`config.mk`:
```
export PLATFORM = asap7
export DESIGN_NAME = ucie_ctl_sb_msg_builder
export DESIGN_NICKNAME = d
export VERILOG_FILES = /design/src/rtl/ucie_ctl_sb_pkg.sv /design/src/rtl/ucie_ctl_sb_code_tbl.sv /design/src/rtl/ucie_ctl_sb_msg_builder.sv
export SDC_FILE = /design/constraint.sdc
export NUM_CORES = 1
export LEC_CHECK = 0
export BUFFER_PORTS_ARGS = -buffer_cell BUFx2_ASAP7_75t_R
export CAP_MARGIN = 20
export CORE_UTILIZATION = 25
export CORNER = TC
export CTS_CLUSTER_SIZE = 8
export DETAILED_ROUTE_END_ITERATION = 7
export PLACE_DENSITY = 0.53
export SLEW_MARGIN = 40
export SYNTH_ARGS = -nofsm -noshare
export SYNTH_HDL_FRONTEND = slang
export SYNTH_SLANG_ARGS = --single-unit
export TNS_END_PERCENT = 10
```
`constraint.sdc`:
```
# times in ps, capacitances in fF
create_clock -name i_clk -period 460 [get_ports i_clk]
set_input_delay 69 -clock i_clk [delete_from_list [all_inputs] [get_ports i_clk]]
set_output_delay 69 -clock i_clk [all_outputs]
set_load 0.5 [all_outputs]
```
`src/rtl/ucie_ctl_sb_pkg.sv`:
```
// Shared constants for the UCIe sideband message builder: opcodes, header field
// offsets, default code tables and FSM state encoding.
package ucie_ctl_sb_pkg;

  localparam logic [4:0] OPC_MSG_NODATA = 5'b10010;
  localparam logic [4:0] OPC_MSG_DATA   = 5'b11011;

  localparam int HDR_OPC_LSB  = 0;
  localparam int HDR_MSG_LSB  = 14;
  localparam int HDR_SRC_LSB  = 29;
  localparam int HDR_SUB_LSB  = 32;
  localparam int HDR_INFO_LSB = 40;
  localparam int HDR_DST_LSB  = 56;
  localparam int HDR_CP_BIT   = 62;
  localparam int HDR_DP_BIT   = 63;

  typedef enum logic [1:0] {
    ST_IDLE = 2'd0,
    ST_HDR  = 2'd1,
    ST_DATA = 2'd2
  } state_e;

  typedef enum logic {
    TBL_MSG = 1'b0,
    TBL_SUB = 1'b1
  } tbl_sel_e;

  // Link-training defaults; element [0] is table entry 0.
  localparam logic [3:0][7:0] MSG_DEFAULTS = {8'h09, 8'h04, 8'h03, 8'h01};
  localparam logic [3:0][7:0] SUB_DEFAULTS = {8'h09, 8'h02, 8'h01, 8'h00};

  function automatic logic [7:0] tbl_default(tbl_sel_e sel, int idx);
    if (idx > 3 || idx < 0) return 8'h00;
    return (sel == TBL_SUB) ? SUB_DEFAULTS[idx[1:0]] : MSG_DEFAULTS[idx[1:0]];
  endfunction

endpackage

```
`src/rtl/ucie_ctl_sb_code_tbl.sv`:
```
// Code lookup table with async read and range flag. Writable registers when
// UCIE_CTL_SB_CFG_WR_EN is defined, otherwise constant link-training defaults.
module ucie_ctl_sb_code_tbl
  import ucie_ctl_sb_pkg::*;
#(
  parameter int       DEPTH = 4,
  parameter tbl_sel_e SEL   = TBL_MSG,
  parameter int       AW    = 2,
  parameter int       CAW   = 2
) (
  input  logic           i_clk,
  input  logic           i_rst,
  input  logic [AW-1:0]  i_rd_idx,
  output logic [7:0]     o_rd_code,
  output logic           o_rd_err,
  input  logic           i_wr_en,
  input  logic [CAW-1:0] i_wr_addr,
  input  logic [7:0]     i_wr_data
);

  logic [7:0] tbl [DEPTH];

`ifdef UCIE_CTL_SB_CFG_WR_EN
  // NOTE: the table is architectural state that must come back to its defaults,
  // so every entry is reset, unlike a plain data RAM.
  always_ff @(posedge i_clk or negedge i_rst) begin
    if (!i_rst) begin
      for (int i = 0; i < DEPTH; i++) tbl[i] <= tbl_default(SEL, i);
    end else if (i_wr_en) begin
      for (int i = 0; i < DEPTH; i++)
        if (i_wr_addr == CAW'(i)) tbl[i] <= i_wr_data;
    end
  end
`else
  for (genvar g = 0; g < DEPTH; g++) begin : g_const
    assign tbl[g] = tbl_default(SEL, g);
  end

  logic unused_wr;
  assign unused_wr = ^{i_clk, i_rst, i_wr_en, i_wr_addr, i_wr_data};
`endif

  // NOTE: default first so an out-of-range index reads 00 instead of inferring a latch.
  always_comb begin
    o_rd_code = 8'h00;
    for (int i = 0; i < DEPTH; i++)
      if (i_rd_idx == AW'(i)) o_rd_code = tbl[i];
  end

  assign o_rd_err = ({1'b0, i_rd_idx} >= (AW+1)'(DEPTH));

endmodule

```
`src/rtl/ucie_ctl_sb_msg_builder.sv`:
```
// Sideband message builder: table lookup, header/parity assembly and a
// valid/ready beat stream. Optional table writes under UCIE_CTL_SB_CFG_WR_EN.
module ucie_ctl_sb_msg_builder
  import ucie_ctl_sb_pkg::*;
#(
  parameter int         MSG_DEPTH = 4,
  parameter int         SUB_DEPTH = 4,
  parameter logic [2:0] SRCID     = 3'b001,
  parameter logic [2:0] DSTID     = 3'b101,
  parameter int         CNT_W     = 16,
  localparam int        MIW       = (MSG_DEPTH > 1) ? $clog2(MSG_DEPTH) : 1,
  localparam int        SIW       = (SUB_DEPTH > 1) ? $clog2(SUB_DEPTH) : 1,
  localparam int        CAW       = (MIW > SIW) ? MIW : SIW
) (
  input  logic             i_clk,
  input  logic             i_rst,
  input  logic             i_req_valid,
  output logic             o_req_ready,
  input  logic             i_req_with_data,
  input  logic [MIW-1:0]   i_req_msg_idx,
  input  logic [SIW-1:0]   i_req_sub_idx,
  input  logic [15:0]      i_req_info,
  input  logic [63:0]      i_req_data,
  output logic             o_pkt_valid,
  input  logic             i_pkt_ready,
  output logic [63:0]      o_pkt,
  output logic             o_pkt_last,
  output logic             o_idx_err,
  output logic [CNT_W-1:0] o_tx_cnt,
  input  logic             i_cfg_wr_en,
  input  logic             i_cfg_sel,
  input  logic [CAW-1:0]   i_cfg_addr,
  input  logic [7:0]       i_cfg_wdata
);

  state_e      state;
  logic [63:0] data_q;
  logic        with_data_q;
  logic [7:0]  msg_code, sub_code;
  logic        msg_err, sub_err;
  logic [63:0] hdr_next;

  ucie_ctl_sb_code_tbl #(.DEPTH(MSG_DEPTH), .SEL(TBL_MSG), .AW(MIW), .CAW(CAW)) u_msg_tbl (
    .i_clk     (i_clk),
    .i_rst     (i_rst),
    .i_rd_idx  (i_req_msg_idx),
    .o_rd_code (msg_code),
    .o_rd_err  (msg_err),
    .i_wr_en   (i_cfg_wr_en && (i_cfg_sel == TBL_MSG)),
    .i_wr_addr (i_cfg_addr),
    .i_wr_data (i_cfg_wdata)
  );

  ucie_ctl_sb_code_tbl #(.DEPTH(SUB_DEPTH), .SEL(TBL_SUB), .AW(SIW), .CAW(CAW)) u_sub_tbl (
    .i_clk     (i_clk),
    .i_rst     (i_rst),
    .i_rd_idx  (i_req_sub_idx),
    .o_rd_code (sub_code),
    .o_rd_err  (sub_err),
    .i_wr_en   (i_cfg_wr_en && (i_cfg_sel == TBL_SUB)),
    .i_wr_addr (i_cfg_addr),
    .i_wr_data (i_cfg_wdata)
  );

  // Header is built from the live request and the table reads, then frozen at accept.
  always_comb begin
    hdr_next = '0;
    hdr_next[HDR_OPC_LSB +: 5]   = i_req_with_data ? OPC_MSG_DATA : OPC_MSG_NODATA;
    hdr_next[HDR_MSG_LSB +: 8]   = msg_code;
    hdr_next[HDR_SRC_LSB +: 3]   = SRCID;
    hdr_next[HDR_SUB_LSB +: 8]   = sub_code;
    hdr_next[HDR_INFO_LSB +: 16] = i_req_info;
    hdr_next[HDR_DST_LSB +: 3]   = DSTID;
    hdr_next[HDR_CP_BIT]         = ^hdr_next[61:0];
    hdr_next[HDR_DP_BIT]         = i_req_with_data & (^i_req_data);
  end

  // NOTE: all state and outputs use non-blocking assignments so every register
  // samples pre-edge values regardless of statement order.
  always_ff @(posedge i_clk or negedge i_rst) begin
    if (!i_rst) begin
      state       <= ST_IDLE;
      o_req_ready <= 1'b0;
      o_pkt_valid <= 1'b0;
      o_pkt       <= '0;
      o_pkt_last  <= 1'b0;
      o_idx_err   <= 1'b0;
      o_tx_cnt    <= '0;
      data_q      <= '0;
      with_data_q <= 1'b0;
    end else begin
      o_idx_err <= 1'b0;
      case (state)
        ST_IDLE: begin
          if (i_req_valid && o_req_ready) begin
            state       <= ST_HDR;
            o_req_ready <= 1'b0;
            o_pkt_valid <= 1'b1;
            o_pkt       <= hdr_next;
            o_pkt_last  <= ~i_req_with_data;
            o_idx_err   <= msg_err | sub_err;
            data_q      <= i_req_data;
            with_data_q <= i_req_with_data;
          end else begin
            o_req_ready <= 1'b1;
          end
        end
        ST_HDR: begin
          if (i_pkt_ready) begin
            if (with_data_q) begin
              state      <= ST_DATA;
              o_pkt      <= data_q;
              o_pkt_last <= 1'b1;
            end else begin
              state       <= ST_IDLE;
              o_pkt_valid <= 1'b0;
              o_pkt_last  <= 1'b0;
              o_req_ready <= 1'b1;
              o_tx_cnt    <= o_tx_cnt + 1'b1;
            end
          end
        end
        ST_DATA: begin
          if (i_pkt_ready) begin
            state       <= ST_IDLE;
            o_pkt_valid <= 1'b0;
            o_pkt_last  <= 1'b0;
            o_req_ready <= 1'b1;
            o_tx_cnt    <= o_tx_cnt + 1'b1;
          end
        end
        default: begin
          state       <= ST_IDLE;
          o_pkt_valid <= 1'b0;
          o_pkt_last  <= 1'b0;
          o_req_ready <= 1'b1;
        end
      endcase
    end
  end

endmodule

```
==> results of run 1 <==
## layer usage
metal | vias to the layer above | wire length (um) | track usage (%)
M1 | 2877 | - | -
M2 | 4267 | 1130 | 14.6
M3 | 357 | 1230 | 11.4
M4 | 121 | 176 | 2.60
M5 | 0 | 132 | 2.67
M6 | 0 | 0 | 0
M7 | - | 0 | 0
## cells by family (layout without fill, tap and decap cells)
logic type | Yosys count | count (layout) | synth area share [%]
AOI/OAI and AO/OA | 174 | 174 | 16.4
and+or+nand+nor | 155 | 155 | 12.3
DFF | 150 | 150 | 51.2
buffers and inverters | 133 | 377 | 6.35
xor gates and xnor gates | 94 | 94 | 13.6
other | 2 | 151 | 0.0788
## registers in the layout, indices dropped and copies added, names as in the netlist
name / cells
o_pkt_last: 1
state: 2
o_pkt: 64
with_data_q: 1
data_q: 64
o_req_ready: 1
o_pkt_valid: 1
o_tx_cnt: 16
## stage by stage
step | hold WS (ps) | setup slack (ps)
6_report | 9.20 | 79.1
5_1_grt | 0.606 | 69.0
4_1_cts | 0.806 | 80.6
3_5_place_dp | 56.6 | 79.8
3_3_place_gp | 56.5 | 82.5
2_1_floorplan | 47.8 | 105
## layout make-up
type	instances	area, um^2
Clock buffer	24	4.37
Clock inverter	6	0.496
Fill cell	2097	292
Inverter	94	4.13
Multi-Input combinational cell	423	47.0
Sequential cell	150	56.9
Tap cell	154	4.49
Tie cell	151	6.60
Timing Repair Buffer	253	20.4
## power breakdown
part / internal, mW / switching, mW / total (mW)
sequential: 0.644 / 0.140 / 0.784
clock: 0.199 / 0.154 / 0.353
combinational: 0.458 / 0.436 / 0.894
## worst max path at each step
stage | startpoint | end | slack (ps)
finish | state[1] | o_tx_cnt[15] | 79
CTS | state[1] | o_tx_cnt[15] | 81
floorplan | with_data_q | o_tx_cnt[15] | 105
global placement | state[1] | o_tx_cnt[15] | 83
detailed placement | state[1] | o_tx_cnt[15] | 80
global route | state[1] | o_tx_cnt[15] | 69
## worst reg2reg max path, stage delays in order, from the launching register on
cell         delay [ps]
DFFASRHQNx1          84
INVx2                22
OR3x1                38
AO211x2              32
OR5x1                65
OR5x1                65
OR3x1                41
XNOR2x1              14
## cell usage in the layout (no fill, tap or decap)
cell,count
AND2x2,4
AND3x1,10
AND4x1,1
AO211x2,1
AO21x1,74
AO32x1,2
AOI21x1,29
BUFx10,20
BUFx16f,4
BUFx2,240
BUFx24,1
BUFx3,4
BUFx4,2
BUFx6f,5
BUFx8,1
DFFASRHQNx1,150
INVx1,93
INVx2,1
INVx3,3
INVx4,2
INVx5,1
NAND2x1,23
NOR2x1,67
OA211x2,24
OA21x2,4
OA22x2,1
OAI21x1,38
OAI22x1,1
OR2x2,4
OR3x1,43
OR4x1,1
OR5x1,2
TIEHIx1,150
TIELOx1,1
XNOR2x1,1
XNOR2x2,84
XOR2x2,9
==> impl_metrics.tcl, run 1 <==
set metrics [dict create \
    outcome "completed" \
    grt_pass1_wl_mm 4.05 \
    critical_path.max_stage_delay_ps 84 \
    yosys-top-cells-count "DFFASRHQNx1 (150), INVx1 (93), XNOR2x2 (84)" \
    clock_latency_ps 92 \
    die_y_um 23.1 \
    htree_num_levels 4 \
    syn_area_um2 111 \
    synth_top_area_cell "DFFASRHQNx1" \
    postCtsSetupBuffers 0 \
    hold_buffers 64 \
    rrSetupSlack_ps 79 \
    critPathCaptureType "flip-flop" \
    firstDrtPassIters 3 \
    tns_ps 0 \
    ys_types 28 \
    critPathBufInv 1 \
    num_vias 7622 \
    hold_path_end "data_q[31]" \
    routedWlPerCell_um 2.13 \
    ys_ff_latch 150 \
    finish.net_count 1191 \
    hold_path_depth 2 \
    synth.most_common_cell "DFFASRHQNx1" \
    row_count 77 \
    grt_use_total_pct 6.31 \
    drt_iter0_markers 207 \
    overflow 0 \
    fmax_ghz 2.63 \
    die_x_um 23.1 \
    cts_buffers 17 \
    ys_seq_area_share_pct 51.2 \
    drive_gt1_share_pct 37.7 \
    rsz0062_at_grt "no" \
    stdcell_area_um2 144 \
    stdcell_count 1255 \
    peakVddDrop_uv 6490 \
    slew_violations 0 \
    critPathMaxFanout 8 \
    worstPathCellList "INVx2 > OR3x1 > AO211x2 > OR5x1 > OR5x1 > OR3x1 > XNOR2x1" \
    clk_pin_slew_ps 16 \
    ios 185 \
    hold_viol_final 0 \
    area_growth_pct 30.0 \
    min-delay-start "i_req_data[31]" \
    postRouteAntennaNets 0 \
    cp_slowest_cell "DFFASRHQNx1" \
    place_inst 1157 \
    avgViaCountPerCell 6.07 \
    diodes 0 \
    critPathArrivalTime_ps 452 \
    power_leakage_nw 96.1 \
    cts_tree "done" \
    timing.final.crit_share_pct 82.8 \
    clockBufferDepth 2 \
    gp_congestion 0.541 \
    synth_top_area_share_pct 51.2 \
    drc 0 \
    cts-root-buf "BUFx4" \
    synth.area.top_cells "DFFASRHQNx1 (51%), XNOR2x2 (12%), AO21x1 (5.8%)" \
    synthCells 708 \
    path_depth 7 \
    path_class "flip-flop to flip-flop" \
    setup-violations-final 0 \
    initial_core_util_pct 25.4 \
    period_needed_ps 381 \
    yosys_warnings 1 \
    place_hpwl_mm 1.86 \
    dieArea_um2 532 \
    power_mw 2.03 \
    timing.rr.end "o_tx_cnt[15]" \
    synthArstFlopShare_pct 100 \
    core_um2 437 \
    worst_setup_path_start_kind "flip-flop" \
    placed_cell_area_um2 134 \
    ctsResizeCount 0 \
    grt_start_max_net_pins 79 \
    powerDensity_nw_per_um2 14100 \
    finalClockSkew_ps 7.08 \
    worst-r2r-cell-count 7 \
    worstHoldPathType "primary input to flip-flop" \
    clock_sinks 150 \
    path_delay_family "simple AND/OR/NAND/NOR gates" \
    fin_util_pct 33.0 \
    io_buffers 171 \
    postSynthAreaPerCell_um2 0.157 \
    grt_pass1_vias 7176 \
    maxCapViolations 0 \
    wl_mm 2.67 \
    rr_startpoint "state[1]" \
    relSlewSlack_pct 66.9 \
    crit_required_ps 531 \
    worst_pin_slew_ps 106 \
    synth_flop_cell "DFFASRHQNx1" \
]
No activity file was read; power rests on OpenSTA's default activity.
==> run 2, diff against run 1 <==
--- a/config.mk
+++ b/config.mk
@@ -5,13 +5,14 @@
 export SDC_FILE = /design/constraint.sdc
 export NUM_CORES = 1
 export LEC_CHECK = 0
+export ABC_AREA = 1
 export BUFFER_PORTS_ARGS = -buffer_cell BUFx2_ASAP7_75t_R
 export CAP_MARGIN = 20
 export CORE_UTILIZATION = 25
 export CORNER = TC
 export CTS_CLUSTER_SIZE = 8
 export DETAILED_ROUTE_END_ITERATION = 7
-export PLACE_DENSITY = 0.53
+export PLACE_DENSITY = 0.54
 export SLEW_MARGIN = 40
 export SYNTH_ARGS = -nofsm -noshare
 export SYNTH_HDL_FRONTEND = slang
==> constraint.sdc (replaced) <==
# times in ps, capacitances in fF
create_clock -name i_clk -period 326 [get_ports i_clk]
set_input_delay 48.9 -clock i_clk [delete_from_list [all_inputs] [get_ports i_clk]]
set_output_delay 48.9 -clock i_clk [all_outputs]
set_load 0.5 [all_outputs]
==> impl_metrics.tcl, run 2 <==
set metrics [dict create \
    critical_path.max_stage_delay_ps 67 \
    power_mw 3.15 \
    power_leakage_nw 105 \
    finish.net_count 1243 \
    hold_path_depth 3 \
    core_um2 448 \
    cts_tree "done" \
    worst_setup_path_start_kind "flip-flop" \
    clockBufferDepth 2 \
    io_buffers 171 \
    postSynthAreaPerCell_um2 0.150 \
    grt_pass1_vias 7508 \
    clock_sinks 150 \
    fmax_ghz 3.06 \
    timing.final.crit_share_pct 100 \
    die_x_um 23.3 \
    synth_top_area_share_pct 50.1 \
    setup-violations-final 2 \
    violations "setup timing" \
    path_class "flip-flop to flip-flop" \
    drt_iter0_markers 130 \
    area_growth_pct 32.3 \
    yosys_warnings 1 \
    hold_viol_final 0 \
    cts-root-buf "BUFx8" \
    rrSetupSlack_ps -0.4 \
    rsz0062_at_grt "yes" \
    grt_start_max_net_pins 95 \
    placed_cell_area_um2 137 \
    outcome "complete, but fails checks" \
    peakVddDrop_uv 6390 \
    worst_slack_ps -0.441 \
    grt_use_total_pct 6.13 \
    min-delay-start "i_pkt_ready" \
    slew_violations 0 \
    stdcell_count 1311 \
    place_hpwl_mm 1.89 \
    timing.rr.end "o_tx_cnt[9]" \
    yosys-top-cells-count "DFFASRHQNx1 (150), AO21x1 (121), NOR2x1 (113)" \
    synth_top_area_cell "DFFASRHQNx1" \
    wl_mm 2.63 \
    mostFrequentLayoutCells "BUFx2 (239), DFFASRHQNx1 (150), TIEHIx1 (150), AO21x1 (121), NOR2x1 (113)" \
    ys_types 27 \
    hold_path_end "state[0]" \
    path_delay_family "simple AND/OR/NAND/NOR gates" \
    relSlewSlack_pct 63.5 \
    ys_seq_area_share_pct 50.1 \
    initial_core_util_pct 25.3 \
    ys_ff_latch 150 \
    overflow 0 \
    gp_congestion 0.525 \
    worst_pin_slew_ps 117 \
    drc 0 \
    critPathArrivalTime_ps 386 \
    synth.most_common_cell "DFFASRHQNx1" \
    firstDrtPassIters 2 \
    period_needed_ps 326 \
    final_common_cell "BUFx2" \
    stdcell_area_um2 150 \
    crit_required_ps 385 \
    critPathCaptureType "flip-flop" \
    routedWlPerCell_um 2.01 \
    die_y_um 23.3 \
    grt_pass1_wl_mm 4.00 \
    synthCells 754 \
    htree_num_levels 4 \
    powerDensity_nw_per_um2 21000 \
    worst-r2r-cell-count 11 \
    cp_common_cell "NAND2x2" \
    synthArstFlopShare_pct 100 \
    syn_area_um2 113 \
    dieArea_um2 543 \
    clk_pin_slew_ps 13 \
    synth_flop_cell "DFFASRHQNx1" \
    fin_util_pct 33.5 \
    synth.area.top_cells "DFFASRHQNx1 (50%), XOR2x2 (12%), AO21x1 (9.3%)" \
    cts_buffers 17 \
    reg_top3 "data_q (64), o_pkt (64), o_tx_cnt (16)" \
    drive_gt1_share_pct 35.9 \
    rr_startpoint "state[1]" \
    critPathBufInv 1 \
    fillers 2097 \
    diodes 0 \
    place_inst 1211 \
    maxCapViolations 0 \
    critPathMaxFanout 4 \
    worstHoldPathType "primary input to flip-flop" \
    worstPathCellList "BUFx3 > XOR2x2 > AOI21x1 > NAND2x2 > NOR2x2 > NAND2x2 > NOR2x2 > NAND2x2 > NOR2x2 > NAND2x2 > XOR2x1" \
    ios 185 \
    finalClockSkew_ps 7.61 \
    row_count 78 \
    num_vias 7799 \
    avgViaCountPerCell 5.95 \
    postRouteAntennaNets 0 \
    cp_slowest_cell "DFFASRHQNx1" \
    clock_latency_ps 81 \
]
run 2: routing by layer:
layer	routed length [um]	GRT usage, %
M4	250	3.21
M7	0	0
M2	1080	13.8
M3	1190	11.2
M6	0	0
M5	111	2.09
run 2: power by group:
| part | leakage (nW) | internal, mW | switching [mW] |
|---|---|---|---|
| Clock | 10.9 | 0.425 | 0.255 |
| Combinational | 68.8 | 0.705 | 0.703 |
| Sequential | 25.0 | 0.877 | 0.186 |
run 2: final cells by class:
cell class	instances	area (um^2)	share of cell area, %
Timing Repair Buffer	259	21.1	14.0
Tap cell	156	4.55	3.03
Multi-Input combinational cell	459	49.0	32.6
Sequential cell	150	56.9	37.9
Inverter	104	4.67	3.11
Clock buffer	24	6.44	4.29
Tie cell	151	6.60	4.40
Clock inverter	8	0.919	0.612
run 2: kinds of logic (layout without fill, tap and decap cells):
| logic type | count (synthesis) | in the layout | synth area share (%) |
|---|---|---|---|
| AOI/OAI and AO/OA | 182 | 182 | 15.5 |
| xor gates and xnor gates | 92 | 92 | 13.0 |
| buffers and inverters | 143 | 395 | 6.62 |
| DFF | 150 | 150 | 50.1 |
| other | 2 | 151 | 0.0771 |
| and+or+nand+nor | 185 | 185 | 14.7 |
run 2: tightest hold or removal path: cells and delay by family:
kind            cells  cell delay, ps
compound gates      1              24
buf+inv             2              28
run 2: repair_timing:
action	in CTS	in global routing
setup buffers	0	1
endpoints found under the setup margin	1	29
endpoints found under the hold margin	103	11
resized for setup	1	13
hold buffers	66	1
run 2: per-stage QoR:
| stage | hold WS, ps | setup WS (ps) | setup TNS, ps |
|---|---|---|---|
| finish | 6.45 | -0.441 | -0.476 |
| global placement | 56.4 | 8.06 | 0 |
| CTS | 0.501 | 2.26 | 0 |
| floorplan | 27.7 | 5.81 | 0 |
| global route | 0.208 | -14.1 | -209 |
| detailed placement | 56.8 | 4.82 | 0 |
run 2: worst max path at each step:
| stage | startpoint | endpoint | cells past startpoint |
|---|---|---|---|
| after global routing | state[1] | o_tx_cnt[9] | 11 |
| after global placement | state[1] | o_pkt[33] | 7 |
| after CTS | state[1] | o_pkt[33] | 7 |
| after detailed placement | state[1] | o_pkt[33] | 7 |
| after floorplan | state[1] | o_tx_cnt[9] | 10 |
| final | state[1] | o_tx_cnt[9] | 11 |
